$ cat src/rtl/switch_debounce4_pkg.sv
// Board-level constants shared by the switch conditioning blocks.
package switch_debounce4_pkg;

  // Board oscillator and the settle time a slide switch needs.
  localparam int unsigned BOARD_CLK_HZ    = 32'd100_000_000;
  localparam int unsigned DEBOUNCE_MS     = 32'd10;
  localparam int unsigned DEFAULT_CNT_MAX = (BOARD_CLK_HZ / 32'd1000) * DEBOUNCE_MS;

  // Counter width able to hold 0..n-1; never narrower than one bit.
  function automatic int unsigned cnt_width(input int unsigned n);
    if (n <= 32'd2) begin
      cnt_width = 32'd1;
    end else begin
      cnt_width = $clog2(n);
    end
  endfunction

endpackage

$ cat src/rtl/debounce_ch.sv
// One switch channel: two-flop synchroniser, stability counter, clean level
// and one-cycle rise/fall strobes.
module debounce_ch
  import switch_debounce4_pkg::*;
#(
  parameter int unsigned CNT_MAX = DEFAULT_CNT_MAX
) (
  input  logic clk,
  input  logic rst_n,
  input  logic sw_raw,
  output logic sw_db,
  output logic sw_rise,
  output logic sw_fall,
  output logic evt_d
);

  localparam int unsigned     CW       = cnt_width(CNT_MAX);
  localparam logic [CW-1:0]   CNT_LAST = CW'(CNT_MAX - 32'd1);
  localparam logic [CW-1:0]   CNT_ONE  = CW'(32'd1);
  localparam logic [CW-1:0]   CNT_ZERO = CW'(32'd0);

  logic          s1_q;
  logic          s2_q;
  logic          stb_q,  stb_d;
  logic          rise_q, rise_d;
  logic          fall_q, fall_d;
  logic [CW-1:0] cnt_q,  cnt_d;

  // Next-state: count while the synchronised level differs from the stable
  // level; any return to the stable level throws the count away.
  always_comb begin
    stb_d  = stb_q;
    cnt_d  = CNT_ZERO;
    rise_d = 1'b0;
    fall_d = 1'b0;
    if (s2_q != stb_q) begin
      if (cnt_q == CNT_LAST) begin
        stb_d  = s2_q;
        cnt_d  = CNT_ZERO;
        rise_d = s2_q;
        fall_d = ~s2_q;
      end else begin
        cnt_d = cnt_q + CNT_ONE;
      end
    end else begin
      cnt_d = CNT_ZERO;
    end
  end

  // Synchroniser, counter, stable level and strobe registers.
  always_ff @(posedge clk or negedge rst_n) begin
    if (!rst_n) begin
      s1_q   <= 1'b0;
      s2_q   <= 1'b0;
      stb_q  <= 1'b0;
      cnt_q  <= CNT_ZERO;
      rise_q <= 1'b0;
      fall_q <= 1'b0;
    end else begin
      s1_q   <= sw_raw;
      s2_q   <= s1_q;
      stb_q  <= stb_d;
      cnt_q  <= cnt_d;
      rise_q <= rise_d;
      fall_q <= fall_d;
    end
  end

  assign sw_db   = stb_q;
  assign sw_rise = rise_q;
  assign sw_fall = fall_q;
  // Strobe about to be issued; lets the parent register a summary pulse
  // that lines up with sw_rise/sw_fall.
  assign evt_d   = rise_d | fall_d;

endmodule

$ cat src/rtl/switch_debounce4.sv
// Four-channel slide-switch conditioner feeding the reduction-gate stage.
module switch_debounce4
  import switch_debounce4_pkg::*;
#(
  parameter int unsigned WIDTH   = 32'd4,
  parameter int unsigned CNT_MAX = DEFAULT_CNT_MAX
) (
  input  logic             clk,
  input  logic             rst_n,
  input  logic [WIDTH-1:0] sw_raw,
  output logic [WIDTH-1:0] sw_db,
  output logic [WIDTH-1:0] sw_rise,
  output logic [WIDTH-1:0] sw_fall,
  output logic             changed
);

  logic [WIDTH-1:0] evt_d;
  logic             changed_q, changed_d;

  for (genvar gi = 0; gi < WIDTH; gi++) begin : g_ch
    debounce_ch #(
      .CNT_MAX (CNT_MAX)
    ) u_ch (
      .clk     (clk),
      .rst_n   (rst_n),
      .sw_raw  (sw_raw[gi]),
      .sw_db   (sw_db[gi]),
      .sw_rise (sw_rise[gi]),
      .sw_fall (sw_fall[gi]),
      .evt_d   (evt_d[gi])
    );
  end

  // Any channel about to strobe makes changed fire in the same cycle.
  always_comb begin
    changed_d = 1'b0;
    if (|evt_d) begin
      changed_d = 1'b1;
    end else begin
      changed_d = 1'b0;
    end
  end

  // Registered summary pulse.
  always_ff @(posedge clk or negedge rst_n) begin
    if (!rst_n) begin
      changed_q <= 1'b0;
    end else begin
      changed_q <= changed_d;
    end
  end

  assign changed = changed_q;

endmodule

$ cat config.mk
export PLATFORM = ihp-sg13g2
export DESIGN_NAME = switch_debounce4
export DESIGN_NICKNAME = d
export VERILOG_FILES = /design/src/rtl/switch_debounce4_pkg.sv /design/src/rtl/debounce_ch.sv /design/src/rtl/switch_debounce4.sv
export SDC_FILE = /design/constraint.sdc
export NUM_CORES = 1
export LEC_CHECK = 0
export BUFFER_PORTS_ARGS = -buffer_cell sg13g2_buf_2
export CAP_MARGIN = 20
export CORE_MARGIN = 24
export CORE_UTILIZATION = 60
export DETAILED_ROUTE_END_ITERATION = 10
export GPL_TIMING_DRIVEN = 1
export MAX_ROUTING_LAYER = Metal4
export PLACE_DENSITY_LB_ADDON = 0.3
export SYNTH_ARGS = -nofsm -noshare
export SYNTH_HDL_FRONTEND = slang
export SYNTH_SLANG_ARGS = --single-unit
$ cat constraint.sdc
create_clock -name clk -period 1.3 [get_ports clk]
set_input_delay 0.13 -clock clk [delete_from_list [all_inputs] [get_ports clk]]
set_output_delay 0.13 -clock clk [all_outputs]
set_load 0.1 [all_outputs]
$ cat ihp-sg13g2_excerpts/config.mk
# Excerpt of ihp-sg13g2/config.mk
# The design's config.mk overrides what is set with ?=.
export DONT_USE_CELLS += \
sg13g2_lgcp_1 \
sg13g2_sighold \
sg13g2_slgcp_1 \
sg13g2_dfrbp_2
export IO_PLACER_V ?= Metal2
export IO_PLACER_H ?= Metal3
export CORE_MARGIN ?= 17.5
export PLACE_DENSITY ?= 0.65
export MIN_ROUTING_LAYER    ?= Metal2
export MAX_ROUTING_LAYER    ?= Metal5
$ cat ihp-sg13g2_excerpts/tech.lef
# Excerpt of ihp-sg13g2/lef/sg13g2_tech.lef
LAYER Metal1
  TYPE ROUTING ;
  DIRECTION HORIZONTAL ;
  PITCH 0.42 ;
  WIDTH 0.16 ;
END Metal1
LAYER Metal2
  TYPE ROUTING ;
  DIRECTION VERTICAL ;
  PITCH 0.48 ;
  WIDTH 0.20 ;
END Metal2
LAYER Metal3
  TYPE ROUTING ;
  DIRECTION HORIZONTAL ;
  PITCH 0.42 ;
  WIDTH 0.20 ;
END Metal3
LAYER Metal4
  TYPE ROUTING ;
  DIRECTION VERTICAL ;
  PITCH 0.48 ;
  WIDTH 0.20 ;
END Metal4
LAYER Metal5
  TYPE ROUTING ;
  DIRECTION HORIZONTAL ;
  PITCH 0.42 ;
  WIDTH 0.20 ;
END Metal5
# Excerpt of ihp-sg13g2/lef/sg13g2_stdcell.lef
SITE CoreSite
  CLASS CORE ;
  SIZE 0.48 BY 3.78 ;
END CoreSite
$ cat ihp-sg13g2_excerpts/setRC.tcl
# Excerpt of ihp-sg13g2/setRC.tcl
# Resistance in kohm and capacitance in pF, per um of wire. Final timing uses extracted values instead.
set_layer_rc -layer Metal2 -resistance 2.53519E-03 -capacitance 1.69121E-04
set_layer_rc -layer Metal3 -resistance 1.54329E-03 -capacitance 1.82832E-04
set_layer_rc -layer Metal4 -resistance 6.31424E-04 -capacitance 1.66454E-04
set_layer_rc -layer Metal5 -resistance 6.84051E-04 -capacitance 8.57431E-05
set_wire_rc -signal -resistance 2.07259E-03 -capacitance 1.73072E-04
set_wire_rc -clock -resistance 2.48603E-03 -capacitance 1.44812E-04
$ cat ihp-sg13g2_excerpts/cells.lib
/* Parts of the Liberty data used for synthesis and timing (excerpt, values as in the source).
   Cells: for some kinds of gate, the type with the most instances after synthesis (run 1). Some
   cells of the worst setup path after layout (run 1) are included. Delay tables are given for some
   arcs of that path. Everything else is left out. */
/* ihp-sg13g2/lib/sg13g2_stdcell_typ_1p20V_25C.lib */
library (sg13g2_stdcell_typ_1p20V_25C) {
  delay_model : table_lookup;
  capacitive_load_unit (1,pf);
  leakage_power_unit : "1pW";
  time_unit : "1ns";
  voltage_unit : "1V";
  input_threshold_pct_fall : 50;
  input_threshold_pct_rise : 50;
  nom_temperature : 25;
  nom_voltage : 1.2;
  output_threshold_pct_fall : 50;
  output_threshold_pct_rise : 50;
  slew_lower_threshold_pct_fall : 20;
  slew_lower_threshold_pct_rise : 20;
  slew_upper_threshold_pct_fall : 80;
  slew_upper_threshold_pct_rise : 80;
  operating_conditions (sg13g2_stdcell_typ_1p20V_25C) {
    process : 1;
    temperature : 25;
    voltage : 1.2;
  }
  lu_table_template (TIMING_DELAY_7x7ds1) {
    variable_1 : input_net_transition;
    variable_2 : total_output_net_capacitance;
  }
  cell (sg13g2_buf_1) {
    area : 7.2576;
    pin (X) {
      direction : "output";
      function : "A";
      timing () {
        related_pin : "A";
        timing_sense : positive_unate;
        timing_type : combinational;
        cell_fall (TIMING_DELAY_7x7ds1) {
          index_1 ("0.0186, 0.0966, 0.174, 0.3294, 0.6408, 1.263, 2.5074");
          index_2 ("0.001, 0.0234, 0.039, 0.0648, 0.108, 0.18, 0.3");
          values ( \
            "0.0526983, 0.107891, 0.142774, 0.200168, 0.296146, 0.455843, 0.722237", \
            "0.0854813, 0.142136, 0.177085, 0.234525, 0.330515, 0.491617, 0.756459", \
            "0.105421, 0.163464, 0.198522, 0.256115, 0.352066, 0.511884, 0.778005", \
            "0.132725, 0.194589, 0.229552, 0.287209, 0.383192, 0.54323, 0.809102", \
            "0.16867, 0.237272, 0.27227, 0.32979, 0.425438, 0.585066, 0.851331", \
            "0.212305, 0.292907, 0.329177, 0.387075, 0.482603, 0.641712, 0.908017", \
            "0.262584, 0.362418, 0.402889, 0.463657, 0.559591, 0.719389, 0.985341" \
          );
        }
      }
    }
    pin (A) {
      direction : "input";
      capacitance : 0.00226339;
    }
  }
  cell (sg13g2_dfrbpq_1) {
    area : 48.9888;
    cell_leakage_power : 510.516;
    pin (Q) {
      direction : "output";
      function : "IQ";
    }
    pin (CLK) {
      direction : "input";
      capacitance : 0.00276968;
    }
    pin (D) {
      direction : "input";
      capacitance : 0.00141962;
    }
    pin (RESET_B) {
      direction : "input";
      capacitance : 0.00508666;
    }
    ff (IQ,IQN) {
      clear : "RESET_B'";
      clocked_on : "CLK";
      next_state : "D";
    }
  }
  cell (sg13g2_nand4_1) {
    area : 10.8864;
    pin (Y) {
      direction : "output";
      function : "!(A*B*C*D)";
      timing () {
        related_pin : "B";
        timing_sense : negative_unate;
        timing_type : combinational;
        cell_fall (TIMING_DELAY_7x7ds1) {
          index_1 ("0.0186, 0.0966, 0.174, 0.3294, 0.6408, 1.263, 2.5074");
          index_2 ("0.001, 0.0234, 0.039, 0.0648, 0.108, 0.18, 0.3");
          values ( \
            "0.0712232, 0.249198, 0.371532, 0.573904, 0.912287, 1.4768, 2.41725", \
            "0.0971045, 0.281225, 0.404159, 0.607289, 0.945852, 1.51009, 2.45048", \
            "0.115536, 0.311595, 0.435433, 0.638403, 0.97753, 1.54208, 2.48256", \
            "0.142168, 0.366828, 0.495835, 0.701153, 1.0408, 1.60588, 2.54714", \
            "0.179651, 0.458491, 0.602686, 0.821321, 1.16821, 1.73442, 2.67545", \
            "0.235331, 0.597597, 0.774187, 1.02576, 1.4034, 1.98936, 2.93715", \
            "0.322433, 0.80121, 1.02814, 1.34115, 1.78887, 2.44142, 3.4374" \
          );
        }
      }
    }
    pin (A) {
      direction : "input";
      capacitance : 0.00287103;
    }
    pin (B) {
      direction : "input";
      capacitance : 0.00301034;
    }
    pin (C) {
      direction : "input";
      capacitance : 0.00302907;
    }
    pin (D) {
      direction : "input";
      capacitance : 0.00299934;
    }
  }
  cell (sg13g2_nor2_1) {
    area : 7.2576;
    cell_leakage_power : 82.9235;
    pin (Y) {
      direction : "output";
      function : "!(A+B)";
    }
    pin (A) {
      direction : "input";
      capacitance : 0.00304068;
    }
    pin (B) {
      direction : "input";
      capacitance : 0.00291906;
    }
  }
  cell (sg13g2_nor3_2) {
    area : 16.3296;
    pin (Y) {
      direction : "output";
      function : "!(A+B+C)";
      timing () {
        related_pin : "C";
        timing_sense : negative_unate;
        timing_type : combinational;
        cell_rise (TIMING_DELAY_7x7ds1) {
          index_1 ("0.0186, 0.0966, 0.174, 0.3294, 0.6408, 1.263, 2.5074");
          index_2 ("0.001, 0.0468, 0.078, 0.1296, 0.216, 0.36, 0.6");
          values ( \
            "0.0462979, 0.253526, 0.390759, 0.617562, 0.997037, 1.62928, 2.68308", \
            "0.0695274, 0.282839, 0.420789, 0.648393, 1.02916, 1.66096, 2.71514", \
            "0.0837911, 0.313448, 0.451341, 0.678827, 1.05892, 1.69223, 2.74592", \
            "0.103388, 0.372808, 0.514885, 0.74282, 1.1224, 1.75539, 2.80949", \
            "0.131708, 0.469908, 0.631673, 0.872589, 1.25616, 1.88833, 2.94145", \
            "0.171893, 0.606864, 0.806901, 1.08925, 1.50625, 2.1514, 3.20189", \
            "0.229713, 0.794729, 1.05377, 1.40776, 1.91268, 2.63493, 3.73142" \
          );
        }
      }
    }
    pin (A) {
      direction : "input";
      capacitance : 0.00575969;
    }
    pin (B) {
      direction : "input";
      capacitance : 0.0057518;
    }
    pin (C) {
      direction : "input";
      capacitance : 0.00557185;
    }
  }
  cell (sg13g2_xnor2_1) {
    area : 14.5152;
    cell_leakage_power : 194.767;
    pin (Y) {
      direction : "output";
      function : "!(A^B)";
    }
    pin (A) {
      direction : "input";
      capacitance : 0.00562179;
    }
    pin (B) {
      direction : "input";
      capacitance : 0.00508831;
    }
  }
}
---- Cells and area after synthesis (run 1), for the excerpt's cell types ----
cells by type
  library cell                   number  area of all instances (µm²)
  dfrbpq_1                       101     4,947.9
  nor2_1                         90      653.2
  xnor2_1                        40      580.6
  nand4_1                        23      250.4
  buf_1                          19      137.9
  nor3_2                         4       65.3
  types not in the excerpt (22)  193     1,995.8
  total                          470     8,631.1

---- Slew, load and delay along the final worst setup path (run 1) ----
With extracted wires. A load is pins plus wire; the timer also models wire resistance, so a delay can differ from the table's value at that load.
start of the path
  kind .................................... register to register
  clock arrival at the launching flip-flop .. 0.3414 ns
arcs
  library cell  pins    transitions  wire delay to the input (ns)  input slew (ns)  fanout  output load (pF)  cell delay (ns)
  dfrbpq_1      CLK->Q  rise->rise   0.0000                        0.0354           5       0.0232            0.2292
  nand4_1       B->Y    rise->fall   0.0002                        0.1005           2       0.0063            0.1420
  buf_1         A->X    fall->fall   0.0000                        0.1100           5       0.0276            0.1551
  nor3_2        C->Y    fall->rise   0.0002                        0.0918           6       0.0240            0.1749
  buf_1         A->X    rise->rise   0.0002                        0.1839           2       0.0110            0.1357
  nand3_1       C->Y    rise->fall   0.0002                        0.0573           1       0.0056            0.0980
  xor2_1        B->X    fall->fall   0.0000                        0.0856           1       0.0037            0.1153
  nor2_1        B->Y    fall->rise   0.0000                        0.0533           1       0.0026            0.0552
end of the path
  arrival ................................. 1.4476 ns
  required time ........................... 1.5162 ns
  path slack .............................. 0.0686 ns

==> impl_metrics.toml, run 1 <==
[critical_path]
crit_path_end_kind = "flop"
crit_type = "flop to flop"
required_ns = 1.52
regToRegSetupSlack_ns = 0.07
r2r_start = "g_ch[2].u_ch.cnt_q[0]"
startpoint_type = "flop"
r2r_cells = 7
crit_arrival_ns = 1.45
worst-path-max-fanout = 6
timing.rr.end = "g_ch[2].u_ch.cnt_q[13]"

[placed_design]
dp_hpwl_mm = 8.34
port_buffers = 18
gp_congestion = 0.561

[clock_tree]
clk_path_buf_depth = 2
clkLatencyLatePin_ns = 0.34
cts_buffers = 17
htree_levels = 4
clkTransAtPathRegs_ns = 0.04
clkSinkCount = 101
cts_tree = "built"
cts_root_buf = "buf_4"

[sta]
setup_viol = 0
slew_violations = 0
fin_crit_ns = 1.23
worst_slew_pin_slew_ns = 0.350
drv_fanout = 1
post-route-period-util_pct = 94.7
slew_headroom_pct = 86.0
final-hold-violation-count = 0
finClkSkew_ns = 0.00807
fmax_mhz = 812

[synth]
syn_inst = 470
syn_area_per_cell_um2 = 18.4
synthDistinctLibCells = 28
syn_nets = 476
ys_seq_area_share_pct = 57.3
ys_seq_elements = 101
yosysWarnings = 1
syn-cell-area_um2 = 8630

[global_routing]
grt.busiest_layer = "Metal2"
grt_util_metal3_pct = 8.15
grtUsagemetal2_pct = 16.2
first_global_vias = 3346
grtUsagemetal4_pct = 0
antenna_found_initial = 0
grt_overflow_total = 0
grt_max_degree = 17
grt_usage_pct = 8.11
grt_pass1_wl_mm = 19.4

[detailed_routing]
drt_wl_total_mm = 11.5
ant_nets = 0
num_vias = 3211
route.detailed.drc = 0
drtIter0Drc = 208
wl_per_cell_um = 21.7
first_pass_iters = 5
avgViaCountPerCell = 6.05

[layout]
num-nets-final = 528
antennaDiodeCount = 0
final_layout_size_suffix_gt1_share_pct = 11.3
syn_to_final_growth_pct = 9.02
nFillCells = 640
postLayoutCoreUtil_pct = 67.2

[floorplanning]
die_area_um2 = 28200
fp.dieH_um = 168
core_area_um2 = 14000
die_w_um = 168
num_rows = 31
initial_utilization_pct = 61.6
ioPinCount = 19
tap_cells = 0

[power]
p_leak_nw = 337
max-vdd-ir-drop_uv = 5400
p_total_mw = 6.09
power_density_nw_per_um2 = 647

[hold_path]
hold_class = "primary input to async pin"

[flow_run]
maxCapViolCount = 0

[outcome]
status = "finished with violations"
failed_checks = "max-fanout violations"
[cell type report]
cell class              instances  area, um2  share of cell area, %
repair buffers                 65        582                   6.19
clock inverters                11       59.9                  0.636
clock buffers                  17        392                   4.17
flip-flops and latches        101       4950                   52.6
inverters                      23        125                   1.33
multi-input cells             314       3300                   35.1
[metrics by stage]
| stage | cell area (um2) | std cells | setup TNS, ns | hold slack (ns) | setup WS (ns) |
|---|---|---|---|---|---|
| after floorplan | 8630 | 470 | 0 | 0.162 | 0.147 |
| after global placement | 8780 | 489 | 0 | 0.184 | 0.0903 |
| after detailed placement | 8780 | 489 | 0 | 0.186 | 0.0474 |
| after CTS | 9300 | 521 | 0 | 0.0330 | 0.00936 |
| after global routing | 9410 | 531 | -0.0159 | 0.0242 | -0.0134 |
| final | 9410 | 531 | 0 | 0.0394 | 0.0686 |
[cells in the final DEF (no fill, tap or decap), drive strengths merged]
cell / n
nand2b: 4
nor2: 91
nor4: 16
inv: 34
or4: 4
mux2: 1
buf: 78
nor3: 16
nand4: 23
o21ai: 3
nor2b: 3
xor2: 39
nand3: 24
xnor2: 40
and2: 6
dlygate4sd3: 4
nand3b: 2
and3: 3
and4: 6
nand2: 32
or2: 1
dfrbpq: 101
[per-layer routing]
metal / vias up / wire length [um] / part of all wire, %
Metal5: - / 0 / 0
Metal4: 0 / 149 / 1.3
Metal3: 35 / 4410 / 38
Metal2: 1444 / 6980 / 61
Metal1: 1732 / - / -
[worst max path at each step]
stage                           from                endpoint  depth (start not counted)
4_1_cts        g_ch[0].u_ch.cnt_q[0]  g_ch[0].u_ch.cnt_q[13]                          5
3_5_place_dp   g_ch[0].u_ch.cnt_q[0]  g_ch[0].u_ch.cnt_q[13]                          5
5_1_grt        g_ch[2].u_ch.cnt_q[0]  g_ch[2].u_ch.cnt_q[13]                          7
6_report       g_ch[2].u_ch.cnt_q[0]  g_ch[2].u_ch.cnt_q[13]                          7
2_1_floorplan  g_ch[3].u_ch.cnt_q[0]  g_ch[3].u_ch.cnt_q[19]                          6
3_3_place_gp   g_ch[3].u_ch.cnt_q[8]  g_ch[3].u_ch.cnt_q[16]                          5
[timing repair]
action,4_1_cts,5_1_grt
resized for setup,0,5
pin swaps,1,6
cloned,0,0
hold buffers,4,0
setup endpoints to repair,1,32
setup buffers,0,10
endpoints found under the hold margin,4,0
[logic make-up after synthesis]
group	Yosys count	share of synthesized area, %
flip-flops	101	57.3
AND/OR/NAND/NOR	231	24.2
XOR/XNOR	79	13.3
AO/OA/AOI/OAI	3	0.315
buffers and inverters	55	4.71
multiplexers	1	0.210
[critical path, stage by stage (launching register included)]
cell,delay [ns]
dfrbpq_1,0.23
nand4_1,0.14
buf_1,0.16
nor3_2,0.17
buf_1,0.14
nand3_1,0.10
xor2_1,0.12
nor2_1,0.06
[synthesized netlist by cell type]
| master | number | area (um2) |
|---|---|---|
| and2_1 | 6 | 54.4 |
| and3_1 | 3 | 38.1 |
| and4_1 | 6 | 87.1 |
| buf_1 | 19 | 138 |
| buf_2 | 10 | 90.7 |
| buf_4 | 2 | 29.0 |
| buf_8 | 1 | 23.6 |
| dfrbpq_1 | 101 | 4950 |
| inv_1 | 23 | 125 |
| mux2_1 | 1 | 18.1 |
| nand2_1 | 31 | 225 |
| nand2_2 | 1 | 10.9 |
| nand2b_1 | 4 | 36.3 |
| nand3_1 | 24 | 218 |
| nand3b_1 | 2 | 25.4 |
| nand4_1 | 23 | 250 |
| nor2_1 | 90 | 653 |
| nor2_2 | 1 | 10.9 |
| nor2b_1 | 3 | 27.2 |
| nor3_1 | 12 | 109 |
| nor3_2 | 4 | 65.3 |
| nor4_1 | 13 | 142 |
| nor4_2 | 3 | 65.3 |
| o21ai_1 | 3 | 27.2 |
| or2_1 | 1 | 9.07 |
| or4_1 | 4 | 58.1 |
| xnor2_1 | 40 | 581 |
| xor2_1 | 39 | 566 |
[report_power, final]
part	total (mW)	switching, mW	internal, mW
Clock	1.70	0.747	0.955
Combinational	0.127	0.0807	0.0464
Sequential	4.26	0.0255	4.23
Total	6.09	0.853	5.24
[state kept, by name, summed over array words and instances (netlist names)]
register / flops
changed: 1
g_ch.u_ch.cnt_q: 80
g_ch.u_ch.s1_q: 4
g_ch.u_ch.s2_q: 4
g_ch.u_ch.sw_db: 4
g_ch.u_ch.sw_fall: 4
g_ch.u_ch.sw_rise: 4
No activity file was read; power rests on OpenSTA's default activity.
==> run 2: changes to the inputs <==
--- a/config.mk
+++ b/config.mk
@@ -7,7 +7,7 @@
 export LEC_CHECK = 0
 export BUFFER_PORTS_ARGS = -buffer_cell sg13g2_buf_2
 export CAP_MARGIN = 20
-export CORE_MARGIN = 24
+export CORE_MARGIN = 20
 export CORE_UTILIZATION = 60
 export DETAILED_ROUTE_END_ITERATION = 10
 export GPL_TIMING_DRIVEN = 1
==> impl_metrics.toml, run 2 (synthesis gave the netlist of run 1 again) <==
[sta]
finalSetupTns_ns = 0
holdWs_ns = 0.0449
slew_violations = 0
finClkSkew_ns = 0.00401
final-hold-violation-count = 0
fmax_mhz = 818
slew_headroom_pct = 86.8
fin_crit_ns = 1.22
drv_fanout = 1
worst_slew_pin_slew_ns = 0.332
setup_viol = 0
post-route-period-util_pct = 94.1

[layout]
largest_register_ffs = 80
nFillCells = 637
seq_area_um2 = 4950
final_layout_size_suffix_gt1_share_pct = 9.87
postLayoutCoreUtil_pct = 67.4
antennaDiodeCount = 0
multi_input_area_um2 = 3310
largest-register = "g_ch.u_ch.cnt_q"
syn_to_final_growth_pct = 9.38
num-nets-final = 534
final_common_cell = "dfrbpq_1"
layout_common_cells = "dfrbpq_1 (101), nor2_1 (90), buf_1 (44)"

[critical_path]
required_ns = 1.51
worst-path-max-fanout = 5
r2r_start = "g_ch[3].u_ch.cnt_q[1]"
startpoint_type = "flop"
worstSetupStartpoint = "g_ch[3].u_ch.cnt_q[1]"
crit_arrival_ns = 1.43
crit_path_end_kind = "flop"
crit_type = "flop to flop"

[detailed_routing]
avgViaCountPerCell = 6.18
drt_wl_total_mm = 11.8
ant_nets = 0
num_vias = 3320
dr_wl_metal4_um = 331
first_pass_iters = 4
route.detailed.drc = 0
metal2_length_mm = 6.92
wl_per_cell_um = 22.0
drtIter0Drc = 206
metal3WireLength_mm = 4.57

[clock_tree]
cts_root_buf = "buf_4"
cts_buffers = 17
clkTransAtPathRegs_ns = 0.04
clkLatencyLatePin_ns = 0.34
clkSinkCount = 101
htree_levels = 4
clk_path_buf_depth = 2
cts_tree = "built"

[global_routing]
antenna_found_initial = 0
grt_overflow_total = 0
grt_max_degree = 17
first_global_vias = 3319
grt_pass1_wl_mm = 19.7
grt_usage_pct = 8.86

[floorplanning]
die_w_um = 160
initial_utilization_pct = 61.6
fp.dieH_um = 160
die_area_um2 = 25600
core_area_um2 = 14000
tap_cells = 0
ioPinCount = 19
num_rows = 31

[flow_run]
maxCapViolCount = 0

[power]
p_leak_nw = 338
power_frac_comb_pct = 2.0
p_clk_share_pct = 28.0
power_density_nw_per_um2 = 645
switching_share_pct = 14.1
max-vdd-ir-drop_uv = 7960
p_switching_mw = 0.858
p_int_mw = 5.23
pwr-share-seq_pct = 69.9

[placed_design]
dp_hpwl_mm = 8.59
gp_congestion = 0.572
port_buffers = 18

[outcome]
status = "finished with violations"
failed_checks = "max-fanout violations"

[hold_path]
hold_class = "primary input to async pin"
==> run 2: cell type report <==
type / count / share of cell area [%]
inverter: 23 / 1.33
clock inverter: 11 / 0.634
clock buffer: 17 / 4.15
multi-input combinational: 314 / 35.1
sequential: 101 / 52.4
timing repair buffer: 71 / 6.40
==> run 2: what timing repair did <==
action                                  4_1_cts  5_1_grt
endpoints found under the hold margin         4        0
setup buffers                                 0       14
gates resized for setup                       0        4
endpoints found under the setup margin        0       34
hold buffers                                  4        0
==> run 2: final timing paths <==
| check | to | slack, ns | cells after the start |
|---|---|---|---|
| setup / recovery | g_ch[3].u_ch.cnt_q[14] | 0.08 | 7 |
| min in group clk | g_ch[3].u_ch.s2_q | 0.19 | 0 |
| hold / removal | g_ch[0].u_ch.cnt_q[15] | 0.04 | 1 |
| max in group asynchronous | g_ch[2].u_ch.cnt_q[5] | 0.74 | 3 |
| setup reg to reg | g_ch[3].u_ch.cnt_q[14] | 0.08 | 7 |
| hold reg to reg | g_ch[3].u_ch.s2_q | 0.19 | 0 |
==> run 2: metal layers <==
metal / vias up / global-route usage [%] / part of all wire (%)
Metal1: 1749 / - / -
Metal2: 1503 / 17.8 / 59
Metal3: 68 / 8.78 / 39
Metal4: 0 / 0 / 2.8
Metal5: - / - / 0
==> run 2: metrics by stage <==
| step | setup WS (ns) | cell area (um2) | cells | total power [mW] |
|---|---|---|---|---|
| 2_1_floorplan | 0.147 | 8630 | 470 | 4.36 |
| 3_3_place_gp | 0.0967 | 8770 | 491 | 4.42 |
| 3_5_place_dp | 0.0104 | 8770 | 491 | 4.42 |
| 4_1_cts | 0.00968 | 9290 | 523 | 6.13 |
| 5_1_grt | -0.0291 | 9440 | 537 | 6.24 |
| 6_report | 0.0768 | 9440 | 537 | 6.09 |
==> run 2: power groups by stage <==
stage          Sequential, mW  Combinational [mW]  Clock (mW)
6_report                 4.26               0.123        1.71
5_1_grt                  4.26               0.137        1.84
4_1_cts                  4.26               0.126        1.75
3_5_place_dp             4.31               0.118           0
3_3_place_gp             4.30               0.113           0
2_1_floorplan            4.30              0.0581           0
==> run 2: worst max-delay path, cell delays in order, from the launching register on <==
cell and delay, ns:
dfrbpq_1 0.23, nand4_1 0.15, buf_2 0.12, buf_1 0.08, nor3_2 0.18, nand4_1 0.15
xor2_1 0.13, nor2_1 0.06
==> run 3: changes to the inputs <==
--- a/config.mk
+++ b/config.mk
@@ -7,8 +7,10 @@
 export LEC_CHECK = 0
 export BUFFER_PORTS_ARGS = -buffer_cell sg13g2_buf_2
 export CAP_MARGIN = 20
+export CELL_PAD_IN_SITES_DETAIL_PLACEMENT = 0
+export CELL_PAD_IN_SITES_GLOBAL_PLACEMENT = 1
 export CORE_MARGIN = 20
-export CORE_UTILIZATION = 60
+export CORE_UTILIZATION = 50
 export DETAILED_ROUTE_END_ITERATION = 10
 export GPL_TIMING_DRIVEN = 1
 export MAX_ROUTING_LAYER = Metal4
==> impl_metrics.toml, run 3 (synthesis gave the netlist of run 1 again) <==
[power]
power_density_nw_per_um2 = 648
p_int_mw = 5.23
p_leak_nw = 506
p_clk_share_pct = 28.2
switching_share_pct = 14.2
p_switching_mw = 0.870
max-vdd-ir-drop_uv = 6640
pwr-share-seq_pct = 69.8
power_frac_comb_pct = 2.1

[floorplanning]
core_area_um2 = 16800
num_rows = 34
die_w_um = 171
tap_cells = 0
die_area_um2 = 29400
ioPinCount = 19
initial_utilization_pct = 51.2
fp.dieH_um = 171

[sta]
post-route-period-util_pct = 94.5
finClkSkew_ns = 0.00586
setup_viol = 0
rsz0062_at_grt = "true"
worst_slew_pin_slew_ns = 0.267
fmax_mhz = 814
final-hold-violation-count = 0
fin_crit_ns = 1.23
drv_fanout = 1
slew_headroom_pct = 89.4
slew_violations = 0

[placed_design]
placed_area_um2 = 8840
port_buffers = 18
gp_congestion = 0.568
dp_hpwl_mm = 8.38

[global_routing]
first_global_vias = 3343
grt_overflow_total = 0
antenna_found_initial = 0
grt_max_degree = 17
grt_usage_pct = 7.97
grt_pass1_wl_mm = 19.6

[detailed_routing]
dr_wl_metal4_um = 139
drt_wl_total_mm = 11.4
ant_nets = 0
route.detailed.drc = 0
first_pass_iters = 4
wl_per_cell_um = 21.4
avgViaCountPerCell = 5.93
num_vias = 3169
drtIter0Drc = 145
metal2_length_mm = 6.59
metal3WireLength_mm = 4.69

[clock_tree]
htree_levels = 4
cts_root_buf = "buf_4"
clk_path_buf_depth = 2
clkSinkCount = 101
cts_buffers = 17
clkTransAtPathRegs_ns = 0.04
cts_tree = "built"
clkLatencyLatePin_ns = 0.34

[layout]
final_common_cell = "dfrbpq_1"
postLayoutCoreUtil_pct = 55.9
largest_register_ffs = 80
antennaDiodeCount = 0
final_layout_size_suffix_gt1_share_pct = 9.93
syn_to_final_growth_pct = 9.08
layout_common_cells = "dfrbpq_1 (101), nor2_1 (90), buf_1 (42)"
largest-register = "g_ch.u_ch.cnt_q"
num-nets-final = 531
final_area_um2 = 9410

[critical_path]
cp_slowest_cell = "and4_1"
regToRegSetupSlack_ns = 0.07
crit_arrival_ns = 1.43
worst-path-max-fanout = 6
crit_path_cell_trace = "and4_1, nand3_1, nand3b_1, buf_1, nor3_1"
timing.rr.end = "g_ch[3].u_ch.sw_rise"
r2r_cells = 5
crit_path_end_kind = "flop"
required_ns = 1.50
startpoint_type = "flop"
slowest_delay_ns = 0.24
r2r_start = "g_ch[3].u_ch.cnt_q[0]"
crit_type = "flop to flop"

[outcome]
status = "finished with violations"
failed_checks = "max-fanout violations"

[hold_path]
hold_class = "primary input to async pin"

[flow_run]
maxCapViolCount = 0
==> run 3: changes by cell type in the layout (fill, tap and decap cells not counted), sizes merged <==
| cell | delta |
|---|---|
| buf | -3 |
==> run 3: layout make-up <==
cell class	instances	area, um2
multi-input cells	314	3320
fillers	895	7430
repair buffers	68	570
clock inverters	11	59.9
inverters	23	125
flip-flops and latches	101	4950
clock buffers	17	392
==> run 3: critical path: cells and delay by family, from the launching register on <==
kind	cells	cell delay [ns]
buffers and inverters	1	0.15
flip-flops	1	0.23
AND/OR/NAND/NOR	4	0.71
==> run 3: through the flow <==
stage               instances  setup TNS [ns]  hold slack (ns)  worst slack, ns  power, mW
floorplan                 470               0            0.162            0.147       4.36
global placement          500               0            0.185           0.0256       4.42
detailed placement        500               0            0.185          0.00931       4.43
CTS                       532               0            0.146           0.0658       6.15
global route              534         -0.0577            0.135          -0.0305       6.28
finish                    534               0            0.137           0.0718       6.10
==> run 3: per-layer routing <==
metal / vias to the layer above / share of wire, % / global-route usage, %
Metal5: - / 0 / -
Metal4: 0 / 1.2 / 0
Metal3: 36 / 41 / 8.60
Metal2: 1398 / 58 / 15.1
Metal1: 1735 / - / -
==> run 3: worst max path at each step <==
stage | from | endpoint | depth (start not counted)
floorplan | g_ch[3].u_ch.cnt_q[0] | g_ch[3].u_ch.cnt_q[19] | 6
global placement | g_ch[0].u_ch.cnt_q[0] | changed | 5
detailed placement | g_ch[0].u_ch.cnt_q[0] | changed | 5
CTS | g_ch[3].u_ch.cnt_q[0] | g_ch[3].u_ch.cnt_q[19] | 5
global route | g_ch[0].u_ch.cnt_q[1] | g_ch[0].u_ch.cnt_q[13] | 5
finish | g_ch[3].u_ch.cnt_q[0] | g_ch[3].u_ch.sw_rise | 5
==> run 3: power groups by stage <==
stage	Combinational (mW)	Clock, mW	Sequential (mW)
2_1_floorplan	0.0581	0	4.30
3_3_place_gp	0.119	0	4.30
3_5_place_dp	0.120	0	4.31
4_1_cts	0.129	1.76	4.26
5_1_grt	0.142	1.89	4.26
6_report	0.126	1.72	4.26
==> run 3: timing repair <==
item	in CTS	in global routing
setup endpoints to repair	1	20
hold buffers	4	0
hold endpoints to repair	4	0
pin swaps	0	7
gates resized for setup	1	4
setup buffers	0	2
